The PDK used here is ASAP7 with modified .lib files: the timing, capacitance and power values were changed, while the .lef, .gds and wire RC files are unchanged. All results below are for the modified .lib, and differ from what the original PDK gives.

`config.mk`:
```
export PLATFORM = asap7
export DESIGN_NAME = vector_to_angle
export DESIGN_NICKNAME = d
export VERILOG_FILES = /design/src/rtl/vector_to_angle.sv
export SDC_FILE = /design/constraint.sdc
export NUM_CORES = 1
export LEC_CHECK = 0
export ABC_AREA = 0
export BC_NLDM_LIB_FILES = /design/modified/asap7sc7p5t_AO_RVT_FF_nldm_211120.lib /design/modified/asap7sc7p5t_INVBUF_RVT_FF_nldm_220122.lib /design/modified/asap7sc7p5t_OA_RVT_FF_nldm_211120.lib /design/modified/asap7sc7p5t_SIMPLE_RVT_FF_nldm_211120.lib /design/modified/asap7sc7p5t_SEQ_RVT_FF_nldm_220123.lib
export BUFFER_PORTS_ARGS = -buffer_cell BUFx2_ASAP7_75t_R
export CAP_MARGIN = 20
export CORE_UTILIZATION = 55
export CORNER = BC
export CTS_CLUSTER_DIAMETER = 5
export DETAILED_ROUTE_END_ITERATION = 10
export PLACE_DENSITY = 0.75
export SYNTH_ARGS = -nofsm -noshare
export SYNTH_HDL_FRONTEND = slang
export SYNTH_SLANG_ARGS = --single-unit
```
`constraint.sdc`:
```
# times in ps, capacitances in fF
create_clock -name clk -period 920 [get_ports clk]
set_input_delay 46 -clock clk [delete_from_list [all_inputs] [get_ports clk]]
set_output_delay 46 -clock clk [all_outputs]
set_load 2 [all_outputs]
```
`src/rtl/vector_to_angle.sv`:
```
// vector_to_angle: iterative CORDIC vectoring that turns a signed (dx,dy) screen vector
// (+y down) into a 2^COUNT_SIZE-step angle index, with a start/valid handshake.
// Ports: clk, resetN (async, active-low), start, dx, dy in; busy, valid, angle, zero_vec, mag out.
// Optional macro VECTOR_ANGLE_MAG_EN adds the gain-compensated magnitude on mag; otherwise mag=0.
`timescale 1ns/1ps
module vector_to_angle #(
  parameter int COUNT_SIZE = 8,
  parameter int DATA_W     = 16,
  parameter int ITER       = 12
) (
  input  logic                     clk,
  input  logic                     resetN,
  input  logic                     start,
  input  logic signed [DATA_W-1:0] dx,
  input  logic signed [DATA_W-1:0] dy,
  output logic                     busy,
  output logic                     valid,
  output logic [COUNT_SIZE-1:0]    angle,
  output logic                     zero_vec,
  output logic [DATA_W:0]          mag
);

  localparam int XW = DATA_W + 2;
  localparam int AW = COUNT_SIZE + 8;
  localparam int IW = $clog2(ITER + 1);
  localparam int UP = (COUNT_SIZE >= 8) ? COUNT_SIZE - 8 : 0;
  localparam int DN = (COUNT_SIZE < 8) ? 8 - COUNT_SIZE : 0;
  localparam logic [AW-1:0] HALF = {1'b1, {(AW-1){1'b0}}};

  typedef enum logic [1:0] {
    S_IDLE,
    S_ITER,
    S_DONE
  } state_t;

  // atan(2^-k) in 1/2^(COUNT_SIZE+8) turn, rescaled from the 8-bit table
  function automatic logic [AW-1:0] atan_lut(input logic [IW-1:0] k);
    int unsigned b;
    case (int'(k))
      0:       b = 8192;
      1:       b = 4836;
      2:       b = 2555;
      3:       b = 1297;
      4:       b = 651;
      5:       b = 326;
      6:       b = 163;
      7:       b = 81;
      8:       b = 41;
      9:       b = 20;
      10:      b = 10;
      11:      b = 5;
      default: b = 0;
    endcase
    return AW'(((b << UP) + ((32'd1 << DN) >> 1)) >> DN);
  endfunction

  state_t                 state_q, state_d;
  logic signed [XW-1:0]   x_q, x_d;
  logic signed [XW-1:0]   y_q, y_d;
  logic [AW-1:0]          acc_q, acc_d;
  logic [IW-1:0]          i_q, i_d;
  logic                   zero_q, zero_d;
  logic                   busy_q, busy_d;
  logic                   valid_q, valid_d;
  logic [COUNT_SIZE-1:0]  angle_q, angle_d;
  logic                   zv_q, zv_d;

  logic signed [XW-1:0]   dxe, dye;
  logic signed [XW-1:0]   xs, ys;
  logic [AW-1:0]          a_i;

  assign dxe = {{2{dx[DATA_W-1]}}, dx};
  assign dye = {{2{dy[DATA_W-1]}}, dy};
  assign xs  = x_q >>> i_q;
  assign ys  = y_q >>> i_q;
  assign a_i = atan_lut(i_q);

`ifdef VECTOR_ANGLE_MAG_EN
  localparam int PW = XW - 1 + 16;
  localparam int MW = DATA_W + 1;
  localparam logic [15:0] MAG_K = 16'd39797;

  logic [DATA_W:0] mag_q, mag_d;
  logic [PW-1:0]   prod;

  // x stays non-negative after the half-turn pre-rotation
  assign prod = PW'(x_q[XW-2:0]) * PW'(MAG_K);
  assign mag  = mag_q;
`else
  assign mag  = '0;
`endif

  always_comb begin
    state_d = state_q;
    x_d     = x_q;
    y_d     = y_q;
    acc_d   = acc_q;
    i_d     = i_q;
    zero_d  = zero_q;
    busy_d  = busy_q;
    valid_d = 1'b0;
    angle_d = angle_q;
    zv_d    = zv_q;
`ifdef VECTOR_ANGLE_MAG_EN
    mag_d   = mag_q;
`endif
    unique case (state_q)
      S_IDLE: begin
        if (start) begin
          state_d = S_ITER;
          busy_d  = 1'b1;
          i_d     = '0;
          zero_d  = (dx == '0) && (dy == '0);
          // left half-plane: rotate by 180 deg so CORDIC converges
          if (dx[DATA_W-1]) begin
            x_d   = -dxe;
            y_d   = -dye;
            acc_d = HALF;
          end else begin
            x_d   = dxe;
            y_d   = dye;
            acc_d = '0;
          end
        end
      end
      S_ITER: begin
        if (!y_q[XW-1]) begin
          x_d   = x_q + ys;
          y_d   = y_q - xs;
          acc_d = acc_q + a_i;
        end else begin
          x_d   = x_q - ys;
          y_d   = y_q + xs;
          acc_d = acc_q - a_i;
        end
        if (i_q == IW'(ITER - 1)) begin
          state_d = S_DONE;
        end else begin
          i_d = i_q + IW'(1);
        end
      end
      S_DONE: begin
        state_d = S_IDLE;
        busy_d  = 1'b0;
        valid_d = 1'b1;
        zv_d    = zero_q;
        angle_d = zero_q ? '0
                : COUNT_SIZE'((acc_q + AW'(128)) >> 8);
`ifdef VECTOR_ANGLE_MAG_EN
        mag_d   = zero_q ? '0 : MW'(prod >> 16);
`endif
      end
      default: state_d = S_IDLE;
    endcase
  end

  always_ff @(posedge clk or negedge resetN) begin
    if (!resetN) begin
      state_q <= S_IDLE;
      x_q     <= '0;
      y_q     <= '0;
      acc_q   <= '0;
      i_q     <= '0;
      zero_q  <= 1'b0;
      busy_q  <= 1'b0;
      valid_q <= 1'b0;
      angle_q <= '0;
      zv_q    <= 1'b0;
    end else begin
      state_q <= state_d;
      x_q     <= x_d;
      y_q     <= y_d;
      acc_q   <= acc_d;
      i_q     <= i_d;
      zero_q  <= zero_d;
      busy_q  <= busy_d;
      valid_q <= valid_d;
      angle_q <= angle_d;
      zv_q    <= zv_d;
    end
  end

`ifdef VECTOR_ANGLE_MAG_EN
  always_ff @(posedge clk or negedge resetN) begin
    if (!resetN) begin
      mag_q <= '0;
    end else begin
      mag_q <= mag_d;
    end
  end
`endif

  assign busy     = busy_q;
  assign valid    = valid_q;
  assign angle    = angle_q;
  assign zero_vec = zv_q;

endmodule

```
`asap7_excerpts/config.mk`:
```
# From asap7/config.mk (excerpt)
# A value set with ?= is a default, which the design's own settings replace.
export DONT_USE_CELLS          = *x1p*_ASAP7* *xp*_ASAP7*
export DONT_USE_CELLS          += SDF* ICG*
export IO_PLACER_H             ?= M4
export IO_PLACER_V             ?= M5
export PLACE_DENSITY ?= 0.60
export MIN_ROUTING_LAYER       ?= M2
export MIN_CLK_ROUTING_LAYER   ?= M4
export MAX_ROUTING_LAYER       ?= M7
```
`asap7_excerpts/tech.lef`:
```
# From asap7/lef/asap7_tech_1x_201209.lef (excerpt)
LAYER M2
  TYPE ROUTING ;
  DIRECTION HORIZONTAL ;
  WIDTH 0.018 ;
  PITCH 0.045 0.036 ;
END M2
LAYER M3
  TYPE ROUTING ;
  DIRECTION VERTICAL ;
  PITCH 0.036 ;
  WIDTH 0.018 ;
END M3
LAYER M4
  TYPE ROUTING ;
  DIRECTION HORIZONTAL ;
  PITCH 0.048 ;
  WIDTH 0.024 ;
END M4
LAYER M5
  TYPE ROUTING ;
  DIRECTION VERTICAL ;
  PITCH 0.048 ;
  WIDTH 0.024 ;
END M5
LAYER M6
  TYPE ROUTING ;
  DIRECTION HORIZONTAL ;
  PITCH 0.064 ;
  WIDTH 0.032 ;
END M6
LAYER M7
  TYPE ROUTING ;
  DIRECTION VERTICAL ;
  PITCH 0.064 ;
  WIDTH 0.032 ;
  TYPE ROUTING ;
  DIRECTION VERTICAL ;
END M7
# From asap7/lef/asap7sc7p5t_28_R_1x_220121a.lef (excerpt)
SITE asap7sc7p5t
  CLASS CORE ;
  SIZE 0.054 BY 0.270 ;
END asap7sc7p5t
```
`asap7_excerpts/setRC.tcl`:
```
# From asap7/setRC.tcl (excerpt)
# kohm/um and fF/um, for estimates until the routed wires are extracted.
set_layer_rc -layer M2 -resistance 4.62311E-02 -capacitance 1.84542E-01
set_layer_rc -layer M3 -resistance 3.63251E-02 -capacitance 1.53955E-01
set_layer_rc -layer M4 -resistance 2.03083E-02 -capacitance 1.89434E-01
set_layer_rc -layer M5 -resistance 1.93005E-02 -capacitance 1.71593E-01
set_layer_rc -layer M6 -resistance 1.18619E-02 -capacitance 1.76146E-01
set_layer_rc -layer M7 -resistance 1.25311E-02 -capacitance 1.47030E-01
set_wire_rc -signal -resistance 3.23151E-02 -capacitance 1.73323E-01
set_wire_rc -clock -resistance 5.13971E-02 -capacitance 1.44549E-01
```
`asap7_excerpts/modified/cells.lib`:
```
/* modified .lib: these are not the original PDK's values */
/* An excerpt, not the whole library; the values are the modified ones that the flow read. It holds,
   for a selection of cell families, the type with the most total area after synthesis. Some cells
   of the worst setup path after synthesis are included. Some of that path's arcs have their delay
   table, with only the index points near the path's slews and loads. Where several tables fit an
   arc's edges, the slowest sets its delay; tables that set no delay on this path are left out. The
   other tables are samples, cut to their first index points. All files have the units and
   conditions of the first. Other cells, attributes and tables are omitted. */
/* /design/modified/asap7sc7p5t_AO_RVT_FF_nldm_211120.lib (modified) */
library (asap7sc7p5t_AO_RVT_FF_nldm_211120) {
  delay_model : table_lookup;
  capacitive_load_unit (1,ff);
  leakage_power_unit : "1pW";
  time_unit : "1ps";
  voltage_unit : "1V";
  nom_voltage : 0.77;
  lu_table_template (delay_template_7x7_x1) {
    variable_1 : input_net_transition;
    variable_2 : total_output_net_capacitance;
  }
  power_lut_template (power_template_7x7_x1) {
    variable_1 : input_transition_time;
    variable_2 : total_output_net_capacitance;
  }
  cell (AO21x1_ASAP7_75t_R) {
    area : 0.08748;
    leakage_power () {
      value : 71.3531;
    }
    pin (Y) {
      direction : output;
      function : "(A1 * A2) + (B)";
      timing () {
        related_pin : "A2";
        timing_sense : positive_unate;
        timing_type : combinational;
        cell_fall (delay_template_7x7_x1) {
          index_1 ("10, 20");
          index_2 ("0.72, 1.44");
          values ( \
            "14.1501, 16.2042", \
            "16.6164, 18.6993" \
          );
        }
      }
      internal_power () {
        related_pin : "B";
        when : "(!A1 * !A2)";
        rise_power (power_template_7x7_x1) {
          index_1 ("5, 10");
          index_2 ("0.72, 1.44");
          values ( \
            "0.133282, 0.139553", \
            "0.126883, 0.132042" \
          );
        }
      }
    }
    pin (A1) {
      direction : input;
      capacitance : 0.595208;
    }
    pin (A2) {
      direction : input;
      capacitance : 0.608806;
    }
    pin (B) {
      direction : input;
      capacitance : 0.609084;
    }
  }
}
/* /design/modified/asap7sc7p5t_INVBUF_RVT_FF_nldm_220122.lib (modified) */
library (asap7sc7p5t_INVBUF_RVT_FF_nldm_211120) {
  lu_table_template (delay_template_7x7_x1) {
    variable_1 : input_net_transition;
    variable_2 : total_output_net_capacitance;
  }
  cell (BUFx2_ASAP7_75t_R) {
    area : 0.0729;
    leakage_power () {
      value : 70.4527;
    }
    pin (Y) {
      direction : output;
      function : "A";
    }
    pin (A) {
      direction : input;
      capacitance : 0.634746;
    }
  }
  cell (BUFx3_ASAP7_75t_R) {
    area : 0.08748;
    pin (Y) {
      direction : output;
      function : "A";
      timing () {
        related_pin : "A";
        timing_sense : positive_unate;
        timing_type : combinational;
        cell_fall (delay_template_7x7_x1) {
          index_1 ("10, 20");
          index_2 ("1.44, 2.88, 5.76");
          values ( \
            "14.3408, 16.0168, 18.8348", \
            "17.5484, 19.2206, 22.0438" \
          );
        }
      }
    }
    pin (A) {
      direction : input;
      capacitance : 0.762864;
    }
  }
  cell (INVx1_ASAP7_75t_R) {
    area : 0.04374;
    leakage_power () {
      value : 39.4656;
    }
    pin (Y) {
      direction : output;
      function : "!A";
      timing () {
        related_pin : "A";
        timing_sense : negative_unate;
        timing_type : combinational;
        cell_fall (delay_template_7x7_x1) {
          index_1 ("40, 80, 160");
          index_2 ("1.44, 2.88, 5.76");
          values ( \
            "11.0642, 15.8902, 23.1624", \
            "14.0462, 20.4179, 30.2829", \
            "17.5142, 26.0635, 38.9671" \
          );
        }
      }
    }
    pin (A) {
      direction : input;
      capacitance : 0.574321;
    }
  }
}
/* /design/modified/asap7sc7p5t_OA_RVT_FF_nldm_211120.lib (modified) */
library (asap7sc7p5t_OA_RVT_FF_nldm_211120) {
  lu_table_template (delay_template_7x7_x1) {
    variable_1 : input_net_transition;
    variable_2 : total_output_net_capacitance;
  }
  cell (OA211x2_ASAP7_75t_R) {
    area : 0.11664;
    pin (Y) {
      direction : output;
      function : "(A1 * B * C) + (A2 * B * C)";
      timing () {
        related_pin : "A2";
        timing_sense : positive_unate;
        timing_type : combinational;
        cell_fall (delay_template_7x7_x1) {
          index_1 ("10, 20");
          index_2 ("1.44, 2.88");
          values ( \
            "34.6295, 38.7251", \
            "39.1265, 43.2226" \
          );
        }
      }
    }
    pin (A1) {
      direction : input;
      capacitance : 0.449168;
    }
    pin (A2) {
      direction : input;
      capacitance : 0.473448;
    }
    pin (B) {
      direction : input;
      capacitance : 0.362724;
    }
    pin (C) {
      direction : input;
      capacitance : 0.371227;
    }
  }
  cell (OA21x2_ASAP7_75t_R) {
    area : 0.10206;
    leakage_power () {
      value : 184.693;
    }
    pin (Y) {
      direction : output;
      function : "(A1 * B) + (A2 * B)";
    }
    pin (A1) {
      direction : input;
      capacitance : 0.513236;
    }
    pin (A2) {
      direction : input;
      capacitance : 0.538247;
    }
    pin (B) {
      direction : input;
      capacitance : 0.528146;
    }
  }
}
/* /design/modified/asap7sc7p5t_SIMPLE_RVT_FF_nldm_211120.lib (modified) */
library (asap7sc7p5t_SIMPLE_RVT_FF_nldm_250407) {
  lu_table_template (delay_template_7x7) {
    variable_1 : input_net_transition;
    variable_2 : total_output_net_capacitance;
  }
  power_lut_template (power_template_7x7) {
    variable_1 : input_transition_time;
    variable_2 : total_output_net_capacitance;
  }
  cell (AND2x2_ASAP7_75t_R) {
    area : 0.08748;
    cell_leakage_power : 84.9922;
    leakage_power () {
      value : 84.9922;
    }
    pin (Y) {
      direction : output;
      function : "(A * B)";
      timing () {
        related_pin : "A";
        timing_sense : positive_unate;
        timing_type : combinational;
        cell_rise (delay_template_7x7) {
          index_1 ("5, 10");
          index_2 ("1.44, 2.88");
          values ( \
            "12.3142, 14.4228", \
            "13.1362, 15.2427" \
          );
        }
      }
    }
    pin (A) {
      direction : input;
      capacitance : 0.667322;
    }
    pin (B) {
      direction : input;
      capacitance : 0.680873;
    }
  }
  cell (MAJx2_ASAP7_75t_R) {
    area : 0.13122;
    cell_leakage_power : 202.546;
    leakage_power () {
      value : 202.546;
    }
    pin (Y) {
      direction : output;
      function : "(A * B) + (A * C) + (B * C)";
      timing () {
        related_pin : "A";
        timing_sense : positive_unate;
        timing_type : combinational;
        cell_rise (delay_template_7x7) {
          index_1 ("5, 10, 20");
          index_2 ("1.44, 2.88, 5.76");
          values ( \
            "14.7363, 17.0162, 20.9165", \
            "16.0171, 18.2934, 22.1842", \
            "18.5506, 20.8202, 24.7019" \
          );
        }
      }
    }
    pin (A) {
      direction : input;
      capacitance : 0.620484;
    }
    pin (B) {
      direction : input;
      capacitance : 1.17566;
    }
    pin (C) {
      direction : input;
      capacitance : 1.01244;
    }
  }
  cell (NAND2x1_ASAP7_75t_R) {
    area : 0.08748;
    cell_leakage_power : 88.3576;
    leakage_power () {
      value : 88.3576;
    }
    pin (Y) {
      direction : output;
      function : "(!A) + (!B)";
      timing () {
        related_pin : "A";
        timing_sense : negative_unate;
        timing_type : combinational;
        cell_rise (delay_template_7x7) {
          index_1 ("5, 10");
          index_2 ("0.72, 1.44");
          values ( \
            "11.012, 13.8552", \
            "13.3395, 16.1996" \
          );
        }
      }
    }
    pin (A) {
      direction : input;
      capacitance : 1.29478;
    }
    pin (B) {
      direction : input;
      capacitance : 1.29666;
    }
  }
  cell (NOR2x1_ASAP7_75t_R) {
    area : 0.08748;
    cell_leakage_power : 59.176;
    leakage_power () {
      value : 59.176;
    }
    pin (Y) {
      direction : output;
      function : "(!A * !B)";
      timing () {
        related_pin : "A";
        timing_sense : negative_unate;
        timing_type : combinational;
        cell_rise (delay_template_7x7) {
          index_1 ("5, 10");
          index_2 ("0.72, 1.44, 2.88");
          values ( \
            "7.00172, 8.95111, 12.7639", \
            "8.25938, 10.271, 14.1028" \
          );
        }
      }
    }
    pin (A) {
      direction : input;
      capacitance : 1.23107;
    }
    pin (B) {
      direction : input;
      capacitance : 1.24773;
    }
  }
  cell (OR3x1_ASAP7_75t_R) {
    area : 0.08748;
    cell_leakage_power : 111.394;
    leakage_power () {
      value : 111.394;
    }
    pin (Y) {
      direction : output;
      function : "(A) + (B) + (C)";
    }
    pin (A) {
      direction : input;
      capacitance : 0.549104;
    }
    pin (B) {
      direction : input;
      capacitance : 0.515077;
    }
    pin (C) {
      direction : input;
      capacitance : 0.542865;
    }
  }
  cell (OR5x1_ASAP7_75t_R) {
    area : 0.11664;
    pin (Y) {
      direction : output;
      function : "(A) + (B) + (C) + (D) + (E)";
      timing () {
        related_pin : "E";
        timing_sense : positive_unate;
        timing_type : combinational;
        cell_fall (delay_template_7x7) {
          index_1 ("10, 20");
          index_2 ("0.72, 1.44");
          values ( \
            "33.3142, 36.5764", \
            "34.8122, 38.077" \
          );
        }
      }
    }
    pin (A) {
      direction : input;
      capacitance : 0.476566;
    }
    pin (B) {
      direction : input;
      capacitance : 0.438882;
    }
    pin (C) {
      direction : input;
      capacitance : 0.437198;
    }
    pin (D) {
      direction : input;
      capacitance : 0.437539;
    }
    pin (E) {
      direction : input;
      capacitance : 0.471785;
    }
  }
  cell (TIEHIx1_ASAP7_75t_R) {
    area : 0.04374;
    cell_leakage_power : 1.20214;
    leakage_power () {
      value : 1.20214;
    }
    pin (H) {
      direction : output;
      function : "1";
    }
  }
  cell (XNOR2x1_ASAP7_75t_R) {
    area : 0.17496;
    pin (Y) {
      direction : output;
      function : "(A * B) + (!A * !B)";
      timing () {
        related_pin : "A";
        timing_sense : positive_unate;
        timing_type : combinational;
        when : "B";
        cell_fall (delay_template_7x7) {
          index_1 ("5, 10, 20");
          index_2 ("1.44, 2.88, 5.76");
          values ( \
            "12.93, 15.493, 20.4738", \
            "14.2812, 16.8827, 21.9112", \
            "16.6038, 19.2787, 24.3751" \
          );
        }
      }
    }
    pin (A) {
      direction : input;
      capacitance : 2.00065;
    }
    pin (B) {
      direction : input;
      capacitance : 2.0221;
    }
  }
  cell (XNOR2x2_ASAP7_75t_R) {
    area : 0.16038;
    cell_leakage_power : 146.647;
    leakage_power () {
      value : 146.647;
    }
    pin (Y) {
      direction : output;
      function : "(A * B) + (!A * !B)";
      internal_power () {
        related_pin : "B";
        rise_power (power_template_7x7) {
          index_1 ("5, 10, 20");
          index_2 ("1.44, 2.88");
          values ( \
            "1.49907, 1.52273", \
            "1.48475, 1.507", \
            "1.47607, 1.49876" \
          );
        }
      }
    }
    pin (A) {
      direction : input;
      capacitance : 1.28787;
    }
    pin (B) {
      direction : input;
      capacitance : 1.20706;
    }
  }
}
/* /design/modified/asap7sc7p5t_SEQ_RVT_FF_nldm_220123.lib (modified) */
library (asap7sc7p5t_SEQ_RVT_FF_nldm_220123) {
  lu_table_template (delay_template_7x7) {
    variable_1 : input_net_transition;
    variable_2 : total_output_net_capacitance;
  }
  power_lut_template (passive_power_template_7x1) {
    variable_1 : input_transition_time;
  }
  cell (DFFASRHQNx1_ASAP7_75t_R) {
    area : 0.37908;
    leakage_power () {
      value : 163.977;
    }
    pin (QN) {
      direction : output;
      function : "IQN";
      timing () {
        related_pin : "CLK";
        timing_sense : non_unate;
        timing_type : rising_edge;
        cell_rise (delay_template_7x7) {
          index_1 ("5, 10");
          index_2 ("1.44, 2.88, 5.76");
          values ( \
            "53.4281, 61.1231, 73.8981", \
            "55.4413, 63.1401, 75.9124" \
          );
        }
      }
    }
    pin (CLK) {
      direction : input;
      capacitance : 0.392459;
      internal_power () {
        when : "(!D * !RESETN * !SETN * !QN)";
        rise_power (passive_power_template_7x1) {
          index_1 ("5, 10, 20");
          values ( \
            "0.48837, 0.481304, 0.474459" \
          );
        }
      }
    }
    pin (D) {
      direction : input;
      capacitance : 0.486275;
    }
    pin (RESETN) {
      direction : input;
      capacitance : 0.626269;
    }
    pin (SETN) {
      direction : input;
      capacitance : 0.908279;
    }
    ff (IQN,IQNN) {
      clear : "!SETN";
      clocked_on : "CLK";
      next_state : "!D";
      preset : "!RESETN";
    }
  }
}
```
The following results are with the modified .lib, not the original.
# Yosys cells after proc, flatten, opt, wreduce, memory -nomap -nowiden
# Memories as Yosys holds them, arrays and structs flattened.
# Cells that the tools add are included.
[totals]
reg_bits = 70
romBits = 224
in_bits = 35
output_inout_bits = 28
wordCells = 62
memories = 1
[memory_table]
columns = ["memory", "depth", "width", "read_ports", "rd_clocked_by_memory_dff", "wr", "line_no", "text"]
rows = [
  ["(no name shown)", 16, 14, 1, 0, 0, "39", "case (int'(k))"],
]
[op_classes]
n_addsub = 10
eq_ne = 6
shift = 2
mux = 22
n_reduce_logical = 11
[ops]
columns = ["cell", "count"]
rows = [
  ["two-way mux 18 bit", 6],
  ["one-hot mux 18 bit (2 select lines)", 2],
  ["two-way mux 16 bit", 3],
  ["adder 18 bit", 2],
  ["negation 16 -> 18 bit", 2],
  [">>> shifter 18 x 4 -> 18 bit", 2],
  ["subtractor 18 bit", 2],
  ["zero test 16 bit", 2],
  ["one-hot mux 16 bit (2 select lines)", 1],
  ["adder 16 bit", 1],
  ["adder 16 x 8 -> 16 bit, second input constant", 1],
  ["subtractor 16 bit", 1],
  ["two-way mux 4 bit", 2],
  ["two-way mux 8 bit", 1],
  ["one-hot mux 4 bit (2 select lines)", 1],
  ["AND reduction 2 bit", 4],
  ["!= test 2 bit, second input constant", 3],
  ["adder 4 x 1 -> 4 bit, second input constant", 1],
  ["equality test 4 bit, second input constant", 1],
  ["two-way mux 2 bit", 2],
  ["one-hot mux 2 bit (2 select lines)", 1],
  ["nonzero test 2 bit", 2],
  ["AND reduction 3 bit", 1],
  ["equality test 2 x 1 -> 1 bit, second input constant", 1],
  ["5 further kinds", 6],
]

# Depth between registers and ports, before layout
[depth]
ltp_word = 4
depth_mapped = 23
mapped_depth_nobuf = 18

# Least setup slack after synthesis
# No wires, ideal clock.
[synth_path]
path_kind = "reg2reg"
startpoint = "register x_q[12]"
endpoint = "register y_q[16]"
setup_ps = 20.4
t_arrival_ps = 536.2
required_ps = 899.6
setup_slack_ps = 363.4
stages_incl_launch_ff = 19
n_path_buf = 4
period_less_slack_ps = 556.6
path_cell_list = "DFFASRHQNx1 INVx1 OA211x2 OA21x2 OA33x2 BUFx3 OR5x1 BUFx3 OR5x1 BUFx6f BUFx12f OA21x2 OR5x1 OR3x1 OR5x1 OA211x2 XNOR2x1 AO21x1 AOI22x1"
[synth_between]
elab_chain_cells = 4
word_cells_on_any_way = 5
cone_classes = "add/sub: 2; shift: 1; mux: 2"
[synth_rtl]
columns = ["item", "line_no", "text"]
rows = [
  ["start: declaration", "58", "logic signed [XW-1:0] x_q, x_d;"],
  ["start signal: assignment", "160", "x_q <= '0;"],
  ["start signal: assignment", "171", "x_q <= x_d;"],
  [">>> shifter 18 x 4 -> 18 bit (*)", "74", "assign xs = x_q >>> i_q;"],
  ["subtractor 18 bit / adder 18 bit (equally long branches)", "129, 133", ""],
  ["two-way mux 18 bit (*)", "127", "if (!y_q[XW-1]) begin"],
  ["one-hot mux 18 bit (2 select lines) (*)", "107", "unique case (state_q)"],
  ["end signal: assignment", "172", "y_q <= y_d;"],
  ["end: declaration", "59", "logic signed [XW-1:0] y_q, y_d;"],
]
# Mark *: on every way between the ends. The rest lies on a longest branch, timed or not.
# A chain may end at the register's enable or synchronous reset.

# Worst setup path in the final report
[layout_path]
startpoint = "register i_q[0]"
endpoint = "register y_q[16]"
[layout_between]
elab_chain_cells = 4
word_cells_on_any_way = 5
cone_classes = "add/sub: 2; shift: 1; mux: 2"
[layout_rtl]
columns = ["item", "line_no", "text"]
rows = [
  ["start: declaration", "61", "logic [IW-1:0] i_q, i_d;"],
  ["start signal: assignment", "174", "i_q <= i_d;"],
  [">>> shifter 18 x 4 -> 18 bit (*)", "74", ""],
  ["subtractor 18 bit / adder 18 bit (equally long branches)", "129, 133", ""],
  ["two-way mux 18 bit (*)", "127", ""],
  ["one-hot mux 18 bit (2 select lines) (*)", "107", ""],
]
# Marks and branches as above.

# Cells and area after synthesis, for the excerpt's cell types
[synth_cell_usage]
columns = ["cell_type", "count", "area_um2"]
rows = [
  ["DFFASRHQNx1", 70, 26.536],
  ["XNOR2x2", 86, 13.793],
  ["AO21x1", 135, 11.810],
  ["BUFx2", 129, 9.404],
  ["OA21x2", 88, 8.981],
  ["NAND2x1", 101, 8.835],
  ["OA211x2", 71, 8.281],
  ["OR3x1", 87, 7.611],
  ["AND2x2", 80, 6.998],
  ["NOR2x1", 46, 4.024],
  ["INVx1", 78, 3.412],
  ["MAJx2", 22, 2.887],
  ["OR5x1", 15, 1.750],
  ["BUFx3", 6, 0.525],
  ["XNOR2x1", 2, 0.350],
  ["TIEHIx1", 1, 0.044],
  ["types not in the excerpt (31)", 466, 61.775],
  ["all cells", 1483, 177.016],
]

# Cell delays on the worst setup path before layout
# No wires, ideal clock.
[synth_launch]
path_kind = "reg2reg"
launch_clk_at_ps = 0.0
[synth_path_arcs]
columns = ["cell_type", "pins", "edges", "in_slew_ps", "fanout", "load_fF", "cell_delay_ps"]
rows = [
  ["DFFASRHQNx1", "CLK -> QN", "rise -> rise", 0.0, 5, 3.86, 63.5],
  ["INVx1", "A -> Y", "rise -> fall", 43.6, 7, 5.05, 21.9],
  ["OA211x2", "A1 -> Y", "fall -> fall", 28.2, 4, 2.56, 43.2],
  ["OA21x2", "A1 -> Y", "fall -> fall", 20.8, 1, 0.46, 27.5],
  ["OA33x2", "A2 -> Y", "fall -> fall", 8.6, 1, 0.76, 41.7],
  ["BUFx3", "A -> Y", "fall -> fall", 15.1, 5, 4.56, 19.3],
  ["OR5x1", "E -> Y", "fall -> fall", 11.4, 1, 0.76, 33.7],
  ["BUFx3", "A -> Y", "fall -> fall", 12.1, 9, 5.63, 19.4],
  ["OR5x1", "D -> Y", "fall -> fall", 13.1, 1, 1.46, 36.8],
  ["BUFx6f", "A -> Y", "fall -> fall", 15.9, 9, 8.48, 18.8],
  ["BUFx12f", "A -> Y", "fall -> fall", 11.2, 10, 6.39, 15.0],
  ["OA21x2", "A2 -> Y", "fall -> fall", 7.1, 1, 0.44, 23.2],
  ["OR5x1", "B -> Y", "fall -> fall", 8.5, 4, 2.05, 34.7],
  ["OR3x1", "C -> Y", "fall -> fall", 19.0, 2, 2.01, 27.2],
  ["OR5x1", "E -> Y", "fall -> fall", 15.7, 1, 0.47, 33.0],
  ["OA211x2", "A2 -> Y", "fall -> fall", 10.3, 1, 2.00, 36.3],
  ["XNOR2x1", "A -> Y", "fall -> fall", 18.6, 2, 1.50, 16.4],
  ["AO21x1", "A2 -> Y", "fall -> fall", 11.3, 1, 1.06, 15.4],
  ["AOI22x1", "B1 -> Y", "fall -> rise", 8.5, 1, 0.49, 9.1],
]
[synth_path_end]
t_arrival_ps = 536.2
required_ps = 899.6
setup_slack_ps = 363.4

The following results are with the modified .lib, not the original.
==> flow_metrics.tcl <==
set metrics [dict create \
    ctsHoldBuffers 0 \
    critPathArrivalTime_ps 747 \
    wl_m2_um 1460 \
    report.final.hold_viol_count 0 \
    path_class "reg -> reg" \
    cts_setup_buffers 0 \
    yosysWarnings 1 \
    ys_seq_elements 70 \
    io_buffers 45 \
    final_cell_area_um2 180 \
    routed_via_density 8.83 \
    nFillCells 1784 \
    die_x_um 19.9 \
    clock_latency_ps 55 \
    min_path_type "in -> reg" \
    drt_wl_total_um 4130 \
    critPathMaxStageDelay_ps 98 \
    wl_m4_um 457 \
    num_antenna_cells 0 \
    ys_seq_area_share_pct 15.0 \
    avgRoutedWirePerCell_um 2.53 \
    ant_nets 0 \
    design.core.area_um2 319 \
    rows 66 \
    final_cell_mix "AO21x1 (135), NAND2x1 (100), OA21x2 (88)" \
    whs_path_depth 3 \
    outcome "finished clean" \
    crit_chain "INVx1 -> OA211x2 -> OA21x2 -> OA33x2 -> OR5x1 -> OR5x1 -> OA21x2 -> OR3x1 -> OA33x2 -> OR5x1 -> OA211x2 -> XNOR2x1 -> AO21x1 -> AOI22x1" \
    cts_buffers 9 \
    clock_sinks 70 \
    drtPass1Iterations 4 \
    cts_buffer_depth 2 \
    synth_ff_type "DFFASRHQNx1" \
    num_vias 14410 \
    nets 1534 \
    area_growth_pct 1.75 \
    syn_area_per_cell_um2 0.119 \
    routabilityCongestion 0.609 \
    required_ps 956 \
    slowest_stage "OA211x2" \
    worstSetupStartpointType "register" \
    hp-start "dx[14]" \
    syn_area_um2 177 \
    reg2reg_from "i_q[0]" \
    finalSetupTns_ps 0 \
    crit_fanout 40 \
    max_cap_violations 0 \
    drv_slew 0 \
    dp_hpwl_um 2990 \
    post-route-min-period_ps 712 \
    first_global_vias 12590 \
    async_reset_ff_share_pct 100 \
    cp-startpoint "i_q[0]" \
    die-area_um2 398 \
    clk_pin_slew_ps 23 \
    postPlaceCellArea_um2 178 \
    maxSlewHeadroom_pct 25.0 \
    synthDistinctLibCells 47 \
    final_util_pct 56.5 \
    ctsResizeCount 0 \
    skew_ps 4.82 \
    synth_cells 1483 \
    fin_crit_sh_pct 77.4 \
    place_ws_ps 233 \
    grtUsageTotal_pct 12.6 \
    wl_m3_um 2110 \
    cp-end-kind "register" \
    drc 0 \
    reg2regPathDepth 14 \
    tightest_slew_ps 240 \
    setup_ws_ps 208 \
    start_util_pct 55.6 \
    crit_top_cell "OR5x1" \
    ios 63 \
    grt_pass1_wl_um 6420 \
    rsz0062_at_grt "false" \
    layout_commonest_cell "AO21x1" \
    die_h_um 19.9 \
    drive_gt1_share_pct 36.8 \
    max_clock_freq_ghz 1.40 \
    grt_max_degree 91 \
    overflow 0 \
    setup_viol 0 \
    cts_tree "built" \
    cts_root_buf "BUFx4" \
    ctsHtreeMaxLevel 3 \
    first_iter_violations 376 \
]
routing by layer:
layer  part of all wire (%)  global-route usage [%]
M2                       35                    29.2
M5                      2.5                    2.46
M6                    0.024                       0
M3                       51                    26.3
M7                        0                       0
M4                       11                    3.09
stage by stage:
| stage | instances | hold WS [ps] |
|---|---|---|
| floorplan | 1568 | 23.7 |
| finish | 1632 | 11.7 |
| global route | 1632 | 9.95 |
| detailed placement | 1616 | 49.3 |
| global placement | 1616 | 48.5 |
| CTS | 1632 | 11.0 |
synth_stat cells (47+ instances only):
cell	count	area share (%)
AND3x1	67	3.3
AND2x2	80	4.0
OA21x2	88	5.1
OAI21x1	58	3.8
DFFASRHQNx1	70	15
AO21x1	135	6.7
INVx1	78	1.9
XNOR2x2	86	7.8
NAND2x1	101	5.0
OR2x2	47	2.3
OR3x1	87	4.3
BUFx2	129	5.3
OA211x2	71	4.7
critical path: cells and delay by family (launching register included):
family / cells / cell delay [ps]
compound gates: 8 / 347
xor+xnor: 1 / 17
buf+inv: 1 / 56
flops: 1 / 61
simple gates: 4 / 190
cell type report:
cell class | instances | area, µm² | area share, %
flip-flops and latches | 70 | 26.5 | 14.7
tie cells | 87 | 3.81 | 2.11
well taps | 132 | 3.85 | 2.14
clock inverters | 7 | 0.962 | 0.534
multi-input cells | 1192 | 136 | 75.6
clock buffers | 9 | 0.919 | 0.510
repair buffers | 56 | 4.36 | 2.42
inverters | 79 | 3.47 | 1.93
sequential cells by signal, indices dropped and copies added, names as in the netlist:
name      flops
zero_vec      1
state_q       2
angle         8
valid         1
y_q          18
busy          1
x_q          18
zero_q        1
acc_q        16
i_q           4
path summary, 6_finish.rpt:
path / endpoint / slack, ps
worst max-delay path: y_q[16] / 208
worst min-delay path: zero_q / 12
worst max register to register: y_q[16] / 208
worst min register to register: zero_vec / 49
max in group asynchronous: acc_q[10] / 859
min in group asynchronous: y_q[5] / 12
cells by family (layout without fill, tap and decap cells):
| family | Yosys count | after routing | synth area share, % |
|---|---|---|---|
| AO/OA/AOI/OAI | 543 | 543 | 37.8 |
| XOR/XNOR | 113 | 113 | 10.3 |
| adder cells (fa/ha/maj) | 26 | 26 | 2.09 |
| buffers and inverters | 219 | 151 | 8.05 |
| flip-flops | 70 | 70 | 15.0 |
| other | 2 | 87 | 0.0494 |
| AND/OR/NAND/NOR | 510 | 510 | 26.7 |
Power is not shown: default switching activity piles up to over one toggle a cycle in this logic, so the estimate is an artifact.
